[src/rtl/tag_pkg.sv]
// rtl/tag_pkg.sv - shared types and default sizes for the rename-tag allocator
package tag_pkg;

    typedef logic [7:0] tag_t;

    localparam int NUM_TAGS  = 128;
    localparam int ARCH_REGS = 32;
    localparam int FIFO_CAP  = 128;
    localparam int RQ_DEPTH  = 4;

    typedef enum logic {
        INIT = 1'b0,
        RUN  = 1'b1
    } tac_state_t;

endpackage

[src/rtl/tag_ret_queue.sv]
// rtl/tag_ret_queue.sv - 2-in/1-out circular buffer that serialises returned tags
module tag_ret_queue
    import tag_pkg::*;
#(
    parameter int DEPTH = 4
) (
    input  logic                   clk,
    input  logic                   reset,
    input  logic [1:0]             push,
    input  tag_t                   push_tag0,
    input  tag_t                   push_tag1,
    input  logic                   pop,
    output tag_t                   head,
    output logic                   empty,
    output logic [$clog2(DEPTH):0] free_cnt
);

    localparam int AW = $clog2(DEPTH);

    tag_t        mem [DEPTH];
    logic [AW:0] wr_ptr;
    logic [AW:0] rd_ptr;
    logic [AW:0] count;
    logic [AW:0] wr_nxt;
    logic [AW:0] n_push;
    tag_t        first_tag;

    // Pointers carry an extra wrap bit so full and empty are distinguishable.
    assign count    = wr_ptr - rd_ptr;
    assign empty    = (count == '0);
    assign free_cnt = (AW + 1)'(DEPTH) - count;
    assign head     = mem[rd_ptr[AW-1:0]];
    assign wr_nxt   = wr_ptr + (AW + 1)'(1);

    always_comb begin
        first_tag = push[0] ? push_tag0 : push_tag1;
        n_push    = (AW + 1)'(push[0]) + (AW + 1)'(push[1]);
    end

    always_ff @(posedge clk) begin
        if (push[0] || push[1]) begin
            mem[wr_ptr[AW-1:0]] <= first_tag;
        end
        if (push[0] && push[1]) begin
            mem[wr_nxt[AW-1:0]] <= push_tag1;
        end
    end

    always_ff @(posedge clk) begin
        if (reset) begin
            wr_ptr <= '0;
            rd_ptr <= '0;
        end else begin
            wr_ptr <= wr_ptr + n_push;
            if (pop && !empty) begin
                rd_ptr <= rd_ptr + (AW + 1)'(1);
            end
        end
    end

endmodule

[src/rtl/tag_alloc_ctrl.sv]
// rtl/tag_alloc_ctrl.sv - seeds the tag free list and shares it between rename and commit
module tag_alloc_ctrl #(
    parameter int NUM_TAGS  = tag_pkg::NUM_TAGS,
    parameter int ARCH_REGS = tag_pkg::ARCH_REGS,
    parameter int FIFO_CAP  = tag_pkg::FIFO_CAP,
    parameter int RQ_DEPTH  = tag_pkg::RQ_DEPTH
) (
    input  logic        clk,
    input  logic        reset,
    input  logic        alloc_valid,
    input  logic        alloc_two,
    output logic        alloc_grant,
    output logic [7:0]  alloc_tag0,
    output logic [7:0]  alloc_tag1,
    input  logic [1:0]  ret_valid,
    input  logic [7:0]  ret_tag0,
    input  logic [7:0]  ret_tag1,
    output logic        ret_ready,
    output logic        init_done,
    output logic [15:0] stall_cnt,
    output logic [7:0]  write_tag_source,
    output logic        write_tag,
    input  logic [7:0]  read_tag_dest_0,
    input  logic [7:0]  read_tag_dest_1,
    output logic        read_1_tag,
    output logic        read_2_tags,
    input  logic [7:0]  freespace
);

    import tag_pkg::*;

    localparam int QW = $clog2(RQ_DEPTH);

    tac_state_t  state;
    tag_t        init_ptr;
    logic        running;
    logic [8:0]  avail;
    logic [8:0]  need;
    logic [1:0]  q_push;
    logic        q_pop;
    logic        q_empty;
    tag_t        q_head;
    logic [QW:0] q_free;

    // Reset must silence the combinational handshakes in the very cycle it is raised.
    assign running = (state == RUN) && !reset;

    assign avail       = 9'(FIFO_CAP) - {1'b0, freespace};
    assign need        = alloc_two ? 9'd2 : 9'd1;
    assign alloc_grant = running && alloc_valid && (avail >= need);
    assign alloc_tag0  = alloc_grant ? read_tag_dest_0 : '0;
    assign alloc_tag1  = (alloc_grant && alloc_two) ? read_tag_dest_1 : '0;
    assign read_2_tags = alloc_grant && alloc_two;
    assign read_1_tag  = alloc_grant && !alloc_two;

    assign ret_ready = running && (q_free >= (QW + 1)'(2));
    assign q_push    = ret_ready ? ret_valid : 2'b00;
    assign q_pop     = (state == RUN) && !q_empty;

    tag_ret_queue #(
        .DEPTH(RQ_DEPTH)
    ) u_ret_queue (
        .clk      (clk),
        .reset    (reset),
        .push     (q_push),
        .push_tag0(ret_tag0),
        .push_tag1(ret_tag1),
        .pop      (q_pop),
        .head     (q_head),
        .empty    (q_empty),
        .free_cnt (q_free)
    );

    always_ff @(posedge clk) begin
        if (reset) begin
            state            <= INIT;
            init_ptr         <= tag_t'(ARCH_REGS);
            write_tag        <= 1'b0;
            write_tag_source <= '0;
            init_done        <= 1'b0;
            stall_cnt        <= '0;
        end else begin
            init_done <= (state == RUN);
            case (state)
                INIT: begin
                    write_tag        <= 1'b1;
                    write_tag_source <= init_ptr;
                    init_ptr         <= init_ptr + 8'd1;
                    if (init_ptr == tag_t'(NUM_TAGS - 1)) begin
                        state <= RUN;
                    end
                end
                RUN: begin
                    write_tag <= !q_empty;
                    if (!q_empty) begin
                        write_tag_source <= q_head;
                    end
                    if (alloc_valid && !alloc_grant && (stall_cnt != 16'hFFFF)) begin
                        stall_cnt <= stall_cnt + 16'd1;
                    end
                end
                default: state <= INIT;
            endcase
        end
    end

endmodule

[config.mk]
export PLATFORM = asap7
export DESIGN_NAME = tag_alloc_ctrl
export DESIGN_NICKNAME = d
export VERILOG_FILES = /design/src/rtl/tag_pkg.sv /design/src/rtl/tag_ret_queue.sv /design/src/rtl/tag_alloc_ctrl.sv
export SDC_FILE = /design/constraint.sdc
export NUM_CORES = 1
export LEC_CHECK = 0
export ABC_AREA = 0
export BUFFER_PORTS_ARGS = -buffer_cell BUFx4_ASAP7_75t_R
export CAP_MARGIN = 20
export CORE_MARGIN = 1.5
export CORE_UTILIZATION = 56
export CORNER = BC
export CTS_CLUSTER_SIZE = 20
export DETAILED_ROUTE_END_ITERATION = 16
export PLACE_DENSITY = 0.82
export SYNTH_ARGS = -nofsm -noshare
export SYNTH_HDL_FRONTEND = slang
export SYNTH_HIERARCHICAL = 1
export SYNTH_MINIMUM_KEEP_SIZE = 0
export SYNTH_SLANG_ARGS = --single-unit
[constraint.sdc]
# times in ps, capacitances in fF
create_clock -name clk -period 400 [get_ports clk]
set_input_delay 80 -clock clk [delete_from_list [all_inputs] [get_ports clk]]
set_output_delay 80 -clock clk [all_outputs]
set_load 5 [all_outputs]
# After elaboration in Yosys (flattened, before gate mapping)
# Memory sizes are Yosys's and may differ from the RTL's. A register that Yosys moved wholly into a read port is not among the register bits.
# Index checks and enable logic that the tools add are counted.
# totals
register_bits	41
ram_bits	32
memories	1
# classes
n_addsub	9
n_lt_le_gt_ge	2
eq_ne	3
mux	16
n_bitwise	1
n_reduce_logical	18
# mem_list
memory	words	word_bits	rd	rd_ports_with_merged_regs	write_ports	line	source
u_ret_queue.mem	4	8	1	1	2	tag_ret_queue.sv:20	tag_t mem [DEPTH];
# op_table
operator	count
8-bit 2-to-1 mux	4
16-bit by 1-bit adder with 16-bit output (second input constant)	1
16-bit inequality test (second input constant)	1
8-bit one-hot mux with 2 select lines	1
1-bit logical AND	11
9-bit by 2-bit greater-or-equal comparator with 1-bit output	1
8-bit by 8-bit subtractor with 9-bit output (first input constant)	1
8-bit by 1-bit adder with 8-bit output (second input constant)	1
8-bit by 7-bit == test with 1-bit output (second input constant)	1
2-bit 2-to-1 mux	4
1-bit 2-to-1 mux	6
1-bit zero test	4
3-bit by 1-bit adder with 3-bit output (second input constant)	1
3-bit by 2-bit adder with 3-bit output	1
3-bit by 2-bit greater-or-equal comparator with 1-bit output (second input constant)	1
3-bit zero test	1
3-bit subtractor	1
3-bit subtractor (first input constant)	1
1-bit by 1-bit adder with 2-bit output	1
2-bit by 1-bit adder with 2-bit output (second input constant)	1
2-bit inequality test (second input constant)	1
1-bit one-hot mux with 2 select lines	1
2-bit AND reduction	1
1-bit logical OR	1
1-bit inverter	1

# Logic depth before layout (Yosys ltp)
# Gate-level depths: netlist of run 1.
# depth
word_depth	8
ltp_mapped	14
mapped_depth_nobuf	11

# Hierarchy
# The synthesis of run 1 kept the hierarchy.
# by_module_without_submodules
module	n_inst	cells_each	area_each_um2	seq_area_each_um2
tag_ret_queue	1	243	32.630	11.664
tag_alloc_ctrl	1	232	28.358	10.206

# Least setup slack after synthesis of run 1
# OpenSTA, ideal clock, no wires.
# synth_path
kind	register to register
startpoint	reg u_ret_queue.wr_ptr[0]
endpoint	mem u_ret_queue/mem[1][6] in the netlist's numbering
arrival_time_ps	326.0
required_ps	386.6
path_slack_ps	60.6
path_stages_with_launch	15
synth_period_minus_slack_ps	339.4
path_cell_list	DFFHQNx1 -> BUFx6f -> INVx1 -> AND2x2 -> MAJx2 -> XNOR2x2 -> OA21x2 -> AND2x2 -> BUFx6f -> INVx3 -> FAx1 -> NAND2x2 -> BUFx2 -> AOI21x1 -> AOI22x1
# synth_lines
item	line	source
from (decl)	tag_ret_queue.sv:21	logic [AW:0] wr_ptr;
from (signal assigned)	tag_ret_queue.sv:54	wr_ptr <= wr_ptr + n_push;
to (decl)	tag_ret_queue.sv:20	

==> flow_summary.yaml, run 1 <==
logic_synthesis:
  syn_avg_cell_area_um2: 0.1284
  synth-simple-area-share: 0.2410
  synth_fa_ha_area_frac: 0.005498
  ys_ff_latch: 75
  ys_warn_count: 33
  syn_nets: 522
  netlist_area_um2: 60.99
  synth_compound_area_frac: 0.2833
  synthCells: 475
  synth.distinct_cells: 42
  synth_xor_area_frac: 0.02630
  yosysSeqAreaShare: 0.3586
  synth_comb_area_leader: "compound AO/OA/AOI/OAI gates"
global_routing:
  grt_use_m3: 0.1700
  grt_pass1_wl_um: 2055
  grt_max_degree: 23
  grtUsageTotal: 0.08667
  m4_usage: 0.02329
  grt_busiest_layer: "M2"
  grt-ovfl-total: 0
  grt_use_m2: 0.2025
  grt_pass1_vias: 4209
die:
  fp.coreArea_um2: 106.9
  die_w_um: 13.44
  pin_count: 92
  die_area_um2: 180.5
  die_h_um: 13.44
  fp-row-count: 38
  initial_utilization: 0.5704
worst_hold_path:
  min_path_cells: 1
  hold_start: "u_ret_queue/mem[3][2]"
  hp-class: "reg2reg"
clock_network:
  cts.sinks: 75
  htreeDepth: 3
  cts_buffers: 9
  clock_latency_ps: 50
  cts_root_buf: "BUFx2"
  cts_resized: 0
  clk_pin_slew_ps: 33
  cts_buffer_depth: 2
  cts_tree: "done"
  hold_buffers: 0
  cts_setup_buffers: 0
routing:
  drtPass1Iterations: 4
  wl_m4_um: 148
  drc: 0
  antenna_left: 0
  m2_length_um: 495
  vias_per_cell: 7.255
  routed_wl_um: 1285
  wire_per_inst_um: 2.020
  routed-wl-m3_um: 604
  vias: 4614
  drtIter0Drc: 118
sta:
  hold_viol: 0
  tightest_slew_ps: 117.9
  tns_ps: 0
  relSlewSlack: 0.6316
  finalMaxSlewViolations: 0
  rsz0062_at_grt: "no"
  skew_ps: 4.738
  fmax_ghz: 3.061
  fin_crit_ps: 326.7
  layout_setup_ws_ps: 73.34
  fin_crit_sh: 0.8167
  setup_viol: 0
worst_setup_path:
  rr_startpoint: "u_ret_queue/wr_ptr[0]"
  cp_max_fo: 14
  worstSetupPathType: "reg2reg"
  startpoint: "u_ret_queue/wr_ptr[0]"
  end_kind: "flip-flop"
  crit_required_ps: 439
  reg2reg_depth: 12
  startpoint_type: "flip-flop"
  cp.arrival_ps: 366
place:
  hpwl_um: 991.6
  portBuffers: 91
  place_ws_ps: 65.13
  gp_congestion: 0.5129
layout:
  final_common_cell: "BUFx4"
  final_cell_mix: "91 x BUFx4, 75 x DFFHQNx1, 59 x INVx1"
  final.fill_count: 561
  fin_nets: 602
  drive_above_1_share: 0.3804
  register_area_um2: 21.87
  diodes: 0
  multi_input_area_um2: 33.91
  syn2layout_area_growth_pct: 19.20
pwr:
  p_leak_nw: 48.97
  peakVddDrop_uv: 4095
  power.density_nw_per_um2: 7786
run:
  maxCapViolations: 0
status:
  outcome: "completed"
-- final cells by class --
class	instances	area share
inverter	62	0.03871
clock buffer	10	0.01504
clock inverter	6	0.01464
tap	76	0.03049
sequential	75	0.3008
timing repair buffer	96	0.1338
multi-input combinational	311	0.4665
-- worst paths after layout --
| check | endpoint | slack [ps] |
|---|---|---|
| setup / recovery | u_ret_queue/mem[3][6] | 73 |
| hold / removal | u_ret_queue/mem[3][2] | 37 |
| setup reg to reg | u_ret_queue/mem[3][6] | 73 |
| hold reg to reg | u_ret_queue/mem[3][2] | 37 |
-- report_power, final --
| part | switching [mW] | internal (mW) |
|---|---|---|
| clock | 0.121 | 0.0782 |
| sequential | 0.00763 | 0.295 |
| combinational | 0.0255 | 0.0382 |
| total | 0.154 | 0.411 |
-- synth_stat cells --
master,n,share of area
OA21x2,15,0.025
NOR3x1,2,0.0053
XNOR2x2,2,0.0053
AOI22x1,16,0.038
NAND2x1,45,0.065
BUFx3,4,0.0057
INVx4,1,0.0014
DFFHQNx1,75,0.36
NAND2x2,2,0.0048
AND5x1,4,0.0077
OAI21x1,7,0.013
AND2x2,25,0.036
AO32x1,9,0.017
AO21x2,8,0.013
OA211x2,24,0.046
AOI211x1,8,0.023
OR3x1,10,0.014
FAx1,1,0.0033
AOI21x1,19,0.036
AND4x1,5,0.0084
AO31x2,1,0.0038
MAJx2,1,0.0022
AND3x1,24,0.034
NOR2x1,20,0.029
OR3x2,2,0.0033
NAND3x1,3,0.0079
OR5x2,1,0.0022
NOR3x2,1,0.0048
OR5x1,2,0.0038
OR2x2,3,0.0043
AO21x1,26,0.037
BUFx6f,5,0.012
OR2x4,1,0.0019
XOR2x2,8,0.021
OR4x2,2,0.0038
AO221x1,8,0.019
OR4x1,3,0.0050
OA31x2,2,0.0072
BUFx2,18,0.022
INVx3,2,0.0024
INVx1,59,0.042
AOI221x1,1,0.0033
-- through the flow --
step	instances	hold WS, ps	area (um^2)	util	power (mW)
floorplan	475	34.31	60.99	-	0.3524
global placement	620	34.90	70.54	0.6597	0.3767
detailed placement	620	35.41	70.54	0.6597	0.3775
CTS	636	37.03	72.70	0.6798	0.5664
global route	636	38.40	72.70	0.6798	0.5779
finish	636	37.09	72.70	0.6798	0.5660
-- registers in the layout, indices dropped and copies added (netlist names), named ones only --
| name | cells |
|---|---|
| u_ret_queue/mem | 32 |
| stall_cnt | 16 |
| init_ptr | 8 |
| write_tag_source | 8 |
| u_ret_queue/rd_ptr | 3 |
| u_ret_queue/wr_ptr | 3 |
| init_done | 1 |
| state | 1 |
| write_tag | 1 |
-- metal layers --
metal | part of all wire | up-vias
M2 | 0.39 | 2458
M4 | 0.12 | 38
M6 | 0 | 0
M3 | 0.47 | 307
M5 | 0.029 | 0
M1 | - | 1811
M7 | 0 | -
-- kinds of logic after synthesis --
group	Yosys count
AOI/OAI and AO/OA	144
xor gates and xnor gates	10
DFF	75
adders and majority gates	2
and+or+nand+nor	155
buffers and inverters	89
-- critical path, cell delays in order (launching register included) --
cell	delay (ps)
DFFHQNx1	43
INVx1	19
AND2x2	21
MAJx2	18
XNOR2x2	24
OA21x2	18
AND2x2	27
INVx4	12
FAx1	32
NAND2x2	48
BUFx3	28
AOI21x1	9
AOI22x1	12
(Power assumes the default switching activity.)
==> inputs of run 2 (changes only) <==
- ABC_AREA: 0 -> 1
- CORE_UTILIZATION: 56 -> 52
- PLACE_DENSITY: 0.82 -> 0.79
- clock period: 400 -> 283 ps (I/O delays scaled with it)
==> flow_summary.yaml, run 2 <==
layout:
  final_common_cell: "BUFx4"
  fin_nets: 719
  largest_reg_flops: 32
  drive_above_1_share: 0.3722
  syn2layout_area_growth_pct: 24.26
  diodes: 0
  stdcell_count: 761
  final_cell_mix: "100 x BUFx4, 74 x DFFHQNx1, 62 x NOR2x1"
  finalCoreUtilization: 0.6540
logic_synthesis:
  synth_common_cells: "75 x DFFHQNx1, 68 x NOR2x1, 64 x AO21x1"
  yosysSeqAreaShare: 0.3201
  netlist_area_um2: 68.32
  synth.distinct_cells: 34
  synth.most_common_cell: "DFFHQNx1"
  ys.flop_type: "DFFHQNx1"
  synth_top_area_frac: 0.3201
  ys_warn_count: 33
  synth_top_area_cell: "DFFHQNx1"
  synthCells: 553
  ys_ff_latch: 75
  syn_nets: 600
  syn_avg_cell_area_um2: 0.1235
  synthTopCellsByArea: "DFFHQNx1 32%, NOR2x1 8.7%, AO21x1 8.2%, NAND2x1 6.5%, OAI21x1 5.1%"
  async_flop_share: 0
routing:
  maxUsedRoutingLayer: "M5"
  vias: 5109
  drc: 0
  drtPass1Iterations: 4
  wire_per_inst_um: 1.904
  m2_length_um: 576
  drtIter0Drc: 133
  antenna_left: 0
  vias_per_cell: 6.714
  routed_wl_um: 1449
  wl_m4_um: 138
  routed-wl-m3_um: 696
die:
  fp-row-count: 42
  die_area_um2: 209.1
  die_w_um: 14.46
  fp.coreArea_um2: 129.8
  pin_count: 92
  die_h_um: 14.46
  initial_utilization: 0.5263
worst_setup_path:
  path_delay_family: "simple AND/OR/NAND/NOR gates"
  crit_required_ps: 320
  path_cells: "BUFx6f -> XOR2x1 -> NOR2x1 -> NAND2x1 -> AND3x1 -> OR2x6 -> OA21x2 -> AND2x4 -> INVx5 -> FAx1 -> INVx1 -> NOR2x2 -> INVx3 -> AO21x1 -> OAI22x1"
  end_kind: "flip-flop"
  timing.critical_path.buf_inv: 4
  cp.arrival_ps: 326
  cp_max_fo: 6
  crit_path_max_incr_delay_ps: 43
  slowest_stage: "DFFHQNx1"
  worstSetupPathType: "reg2reg"
  startpoint_type: "flip-flop"
clock_network:
  clk_pin_slew_ps: 19
  cts_buffers: 9
  clock_latency_ps: 48
  cts_root_buf: "BUFx4"
  hold_buffers: 0
  cts_tree: "done"
  cts_buffer_depth: 2
  htreeDepth: 3
  cts.sinks: 75
sta:
  layout_setup_ws_ps: -5.295
  relSlewSlack: 0.7386
  setup_viol: 19
  tightest_slew_ps: 83.66
  skew_ps: 2.609
  finalMaxSlewViolations: 0
  fmax_ghz: 3.469
  fin_crit_ps: 288.3
  fin_crit_sh: 1.019
  timing.hold.ws_ps: 24.91
  hold_viol: 0
  rsz0062_at_grt: "yes"
pwr:
  p_clk_frac: 0.361
  p_seq_frac: 0.527
  p_leak_nw: 62.31
  power.density_nw_per_um2: 9760
  intPower_mw: 0.6246
  p_switching_mw: 0.2040
  combPwrFrac: 0.113
  swShare: 0.2461
  peakVddDrop_uv: 4209
status:
  violations: "negative setup slack"
  outcome: "finished with violations"
global_routing:
  grt_max_degree: 20
  grt_pass1_wl_um: 2298
  grt-ovfl-total: 0
  grtUsageTotal: 0.08380
  grt_pass1_vias: 4782
place:
  hpwl_um: 1111
  gp_congestion: 0.5615
  dp.cells: 738
  portBuffers: 91
run:
  maxCapViolations: 0
worst_hold_path:
  hp-class: "in2reg"
==> run 2: cell types whose count changed after synthesis, moves of 9 or more <==
cell	before	now
AND2x2	25	13
AO21x1	26	64
AO32x1	9	0
AOI22x1	16	0
INVx2	0	11
NAND3x1	3	17
NOR2x1	20	68
OA211x2	24	3
OA22x2	0	17
OAI21x1	7	30
OAI22x1	0	16
OR3x1	10	0
==> run 2: cell type report <==
type	count	area (um^2)
fillers	691	44.92
flip-flops and latches	75	21.88
repair inverters	1	0.07290
multi-input cells	381	41.39
clock buffers	14	1.691
inverters	72	3.572
well taps	84	2.449
repair buffers	132	13.66
clock inverters	2	0.1750
==> run 2: per-stage QoR <==
stage	instance area [um^2]	setup WS, ps	power (mW)	TNS, ps
final	84.90	-5.295	0.8286	-56.99
after global routing	84.90	-16.41	0.8454	-375.6
after CTS	83.41	-4.972	0.8282	-68.06
after detailed placement	81.41	-10.62	0.5436	-60.51
after global placement	81.41	-5.099	0.5423	-6.690
after floorplan	68.79	-51.62	0.5093	-940.1
==> run 2: cell families after synthesis <==
logic type,after synthesis,synth area share
simple gates,194,0.2796
compound gates,170,0.2755
buf+inv,98,0.08643
flops,75,0.3201
xor+xnor,15,0.03542
fa+ha+maj,1,0.002988
==> run 2: timing repair <==
action                                  CTS  global route
resized for setup                         4            23
setup buffers                             0             4
pin swaps                                 2             9
cloned                                    1             2
endpoints found under the setup margin   21            53
==> run 2: per-layer routing <==
layer	vias to the layer above	global-route usage
M3	282	0.1688
M5	0	0.02514
M2	2718	0.1896
M6	0	0
M1	2070	-
M4	39	0.02347
M7	-	0
==> run 2: final timing paths <==
| path | startpoint | end | slack, ps | cells past startpoint |
|---|---|---|---|---|
| max | u_ret_queue/wr_ptr[1] | u_ret_queue/mem[3][6] | -5 | 15 |
| min | reset | write_tag_source[4] | 25 | 2 |
| max reg2reg | u_ret_queue/wr_ptr[1] | u_ret_queue/mem[3][6] | -5 | 15 |
| min reg2reg | u_ret_queue/mem[0][2] | u_ret_queue/mem[0][2] | 35 | 1 |
==> run 2: power groups by stage <==
stage	registers, mW	logic, mW	clock network [mW]
final	0.436	0.0934	0.299
after global routing	0.437	0.0976	0.311
after CTS	0.437	0.0919	0.300
after detailed placement	0.452	0.0918	0
after global placement	0.451	0.0908	0
after floorplan	0.450	0.0590	0
==> inputs of run 3 (changes only) <==
- ABC_AREA: 1 -> 0
- CORE_UTILIZATION: 52 -> 45
- PLACE_DENSITY: 0.79 -> 0.71
==> flow_summary.yaml, run 3 (synthesis gave the netlist of run 1 again) <==
layout:
  finalCoreUtilization: 0.5627
  final_common_cell: "BUFx4"
  register_area_um2: 21.87
  final_cell_mix: "100 x BUFx4, 75 x DFFHQNx1, 58 x INVx1"
  drive_above_1_share: 0.3958
  syn2layout_area_growth_pct: 21.47
  multi_input_area_um2: 34.04
  stdcell_count: 655
  final.fill_count: 731
  fin_nets: 613
  diodes: 0
  largest_reg_flops: 32
die:
  die_w_um: 14.64
  fp.coreArea_um2: 131.7
  pin_count: 92
  fp-row-count: 42
  die_h_um: 14.64
  die_area_um2: 214.4
  initial_utilization: 0.4632
routing:
  wl_m4_um: 117
  drtPass1Iterations: 4
  m2_length_um: 564
  routed_wl_um: 1319
  drtIter0Drc: 139
  maxUsedRoutingLayer: "M5"
  drc: 0
  antenna_left: 0
  vias: 4574
  wire_per_inst_um: 2.014
  routed-wl-m3_um: 594
  vias_per_cell: 6.983
worst_setup_path:
  timing.critical_path.buf_inv: 1
  path_delay_family: "compound AO/OA/AOI/OAI gates"
  reg2reg_depth: 9
  r2r_end: "u_ret_queue/mem[2][5]"
  startpoint_type: "flip-flop"
  worstSetupPathDepth: 9
  cp.arrival_ps: 314
  crit_path_max_incr_delay_ps: 50
  path_cells: "XOR2x2 -> XOR2x2 -> OA21x2 -> AND2x2 -> BUFx3 -> NOR2x1 -> OR3x2 -> OAI21x1 -> AO21x2"
  cp_max_fo: 9
  cp_common_cell: "XOR2x2"
  end_kind: "flip-flop"
  slowest_stage: "DFFHQNx1"
  worstSetupPathType: "reg2reg"
  crit_required_ps: 323
  rr_startpoint: "u_ret_queue/rd_ptr[1]"
  ff2ff_setup_slack_ps: 10
worst_hold_path:
  hold_end: "stall_cnt[14]"
  hp-class: "in2reg"
  hold_start: "reset"
  min_path_cells: 2
sta:
  fmax_ghz: 3.658
  tightest_slew_ps: 71.23
  fin_crit_sh: 0.9661
  relSlewSlack: 0.7774
  setup_viol: 0
  hold_viol: 0
  fin_crit_ps: 273.4
  tns_ps: 0
  finalMaxSlewViolations: 0
  rsz0062_at_grt: "no"
  skew_ps: 2.761
global_routing:
  grt_pass1_wl_um: 2097
  grt-ovfl-total: 0
  grt_max_degree: 21
  grt_pass1_vias: 4292
  grtUsageTotal: 0.07592
pwr:
  power.density_nw_per_um2: 11230
  swShare: 0.2313
  peakVddDrop_uv: 3990
  p_switching_mw: 0.1924
  p_leak_nw: 51.22
  total_power_mw: 0.8320
  p_clk_frac: 0.374
  combPwrFrac: 0.110
  intPower_mw: 0.6395
  p_seq_frac: 0.516
place:
  portBuffers: 91
  hpwl_um: 1027
  gp_congestion: 0.5548
  dp.cells: 638
run:
  maxCapViolations: 0
clock_network:
  cts_tree: "done"
  cts.sinks: 75
  htreeDepth: 3
  cts_root_buf: "BUFx4"
  clk_pin_slew_ps: 17
  clock_latency_ps: 48
  cts_buffer_depth: 2
  cts_buffers: 9
status:
  outcome: "completed"
## run 3: cell types whose count changed in the layout (fill, tap and decap cells not counted), moves of 9 or more
cell     previous run  this run
AND2x2             11        23
AO21x1             55        25
AO32x1              0         9
AOI22x1             0        16
BUFx3              29        13
NAND3x1            17         3
NOR2x1             62        20
NOR2x2              9         0
OA211x2             3        24
OA22x2             17         0
OAI21x1            30         7
OAI22x1            16         0
OR3x1               0        10
## run 3: final cells by class
type,instances,share of cell area
Clock buffer,14,0.02500
Multi-Input combinational cell,311,0.4596
Timing Repair Buffer,107,0.1466
Tap cell,84,0.03306
Clock inverter,2,0.001968
Inverter,62,0.03858
Sequential cell,75,0.2952
## run 3: repair_timing
action	in CTS	in global routing
hold buffers	0	0
setup endpoints to repair	0	17
resized for setup	0	1
setup buffers	0	1
## run 3: power by group through the flow
stage,clock network (mW),logic (mW),registers (mW)
floorplan,0,0.0553,0.443
global placement,0,0.0905,0.444
detailed placement,0,0.0913,0.444
CTS,0.315,0.0915,0.429
global route,0.328,0.0950,0.429
finish,0.311,0.0916,0.429
## run 3: per-layer routing
layer,global-route usage,vias up
M7,0,-
M6,0,0
M5,0.02787,0
M4,0.02094,44
M3,0.1404,278
M2,0.1826,2419
M1,-,1833
## run 3: worst max-delay path by stage
stage                          start                    end  slack, ps
2_1_floorplan  u_ret_queue/wr_ptr[0]  u_ret_queue/wr_ptr[2]        -30
3_3_place_gp   u_ret_queue/wr_ptr[0]  u_ret_queue/mem[3][5]         11
3_5_place_dp   u_ret_queue/wr_ptr[0]  u_ret_queue/mem[3][3]          4
4_1_cts        u_ret_queue/wr_ptr[0]  u_ret_queue/mem[3][4]          2
5_1_grt        u_ret_queue/wr_ptr[1]  u_ret_queue/mem[2][5]        0.7
6_report       u_ret_queue/rd_ptr[1]  u_ret_queue/mem[2][5]         10
## run 3: through the flow
stage / instance area (um^2) / worst slack (ps) / hold WS, ps
6_report: 74.08 / 9.596 / 25.25
5_1_grt: 74.08 / 0.7406 / 22.65
4_1_cts: 73.92 / 1.936 / 22.96
3_5_place_dp: 71.92 / 3.899 / 35.46
3_3_place_gp: 71.92 / 11.41 / 35.24
2_1_floorplan: 61.28 / -30.06 / 34.29
## run 3: worst register-to-register path: stages (launching register included)
cell,delay [ps]
DFFHQNx1,50
XOR2x2,38
XOR2x2,29
OA21x2,19
AND2x2,20
BUFx3,18
NOR2x1,9
OR3x2,34
OAI21x1,26
AO21x2,25
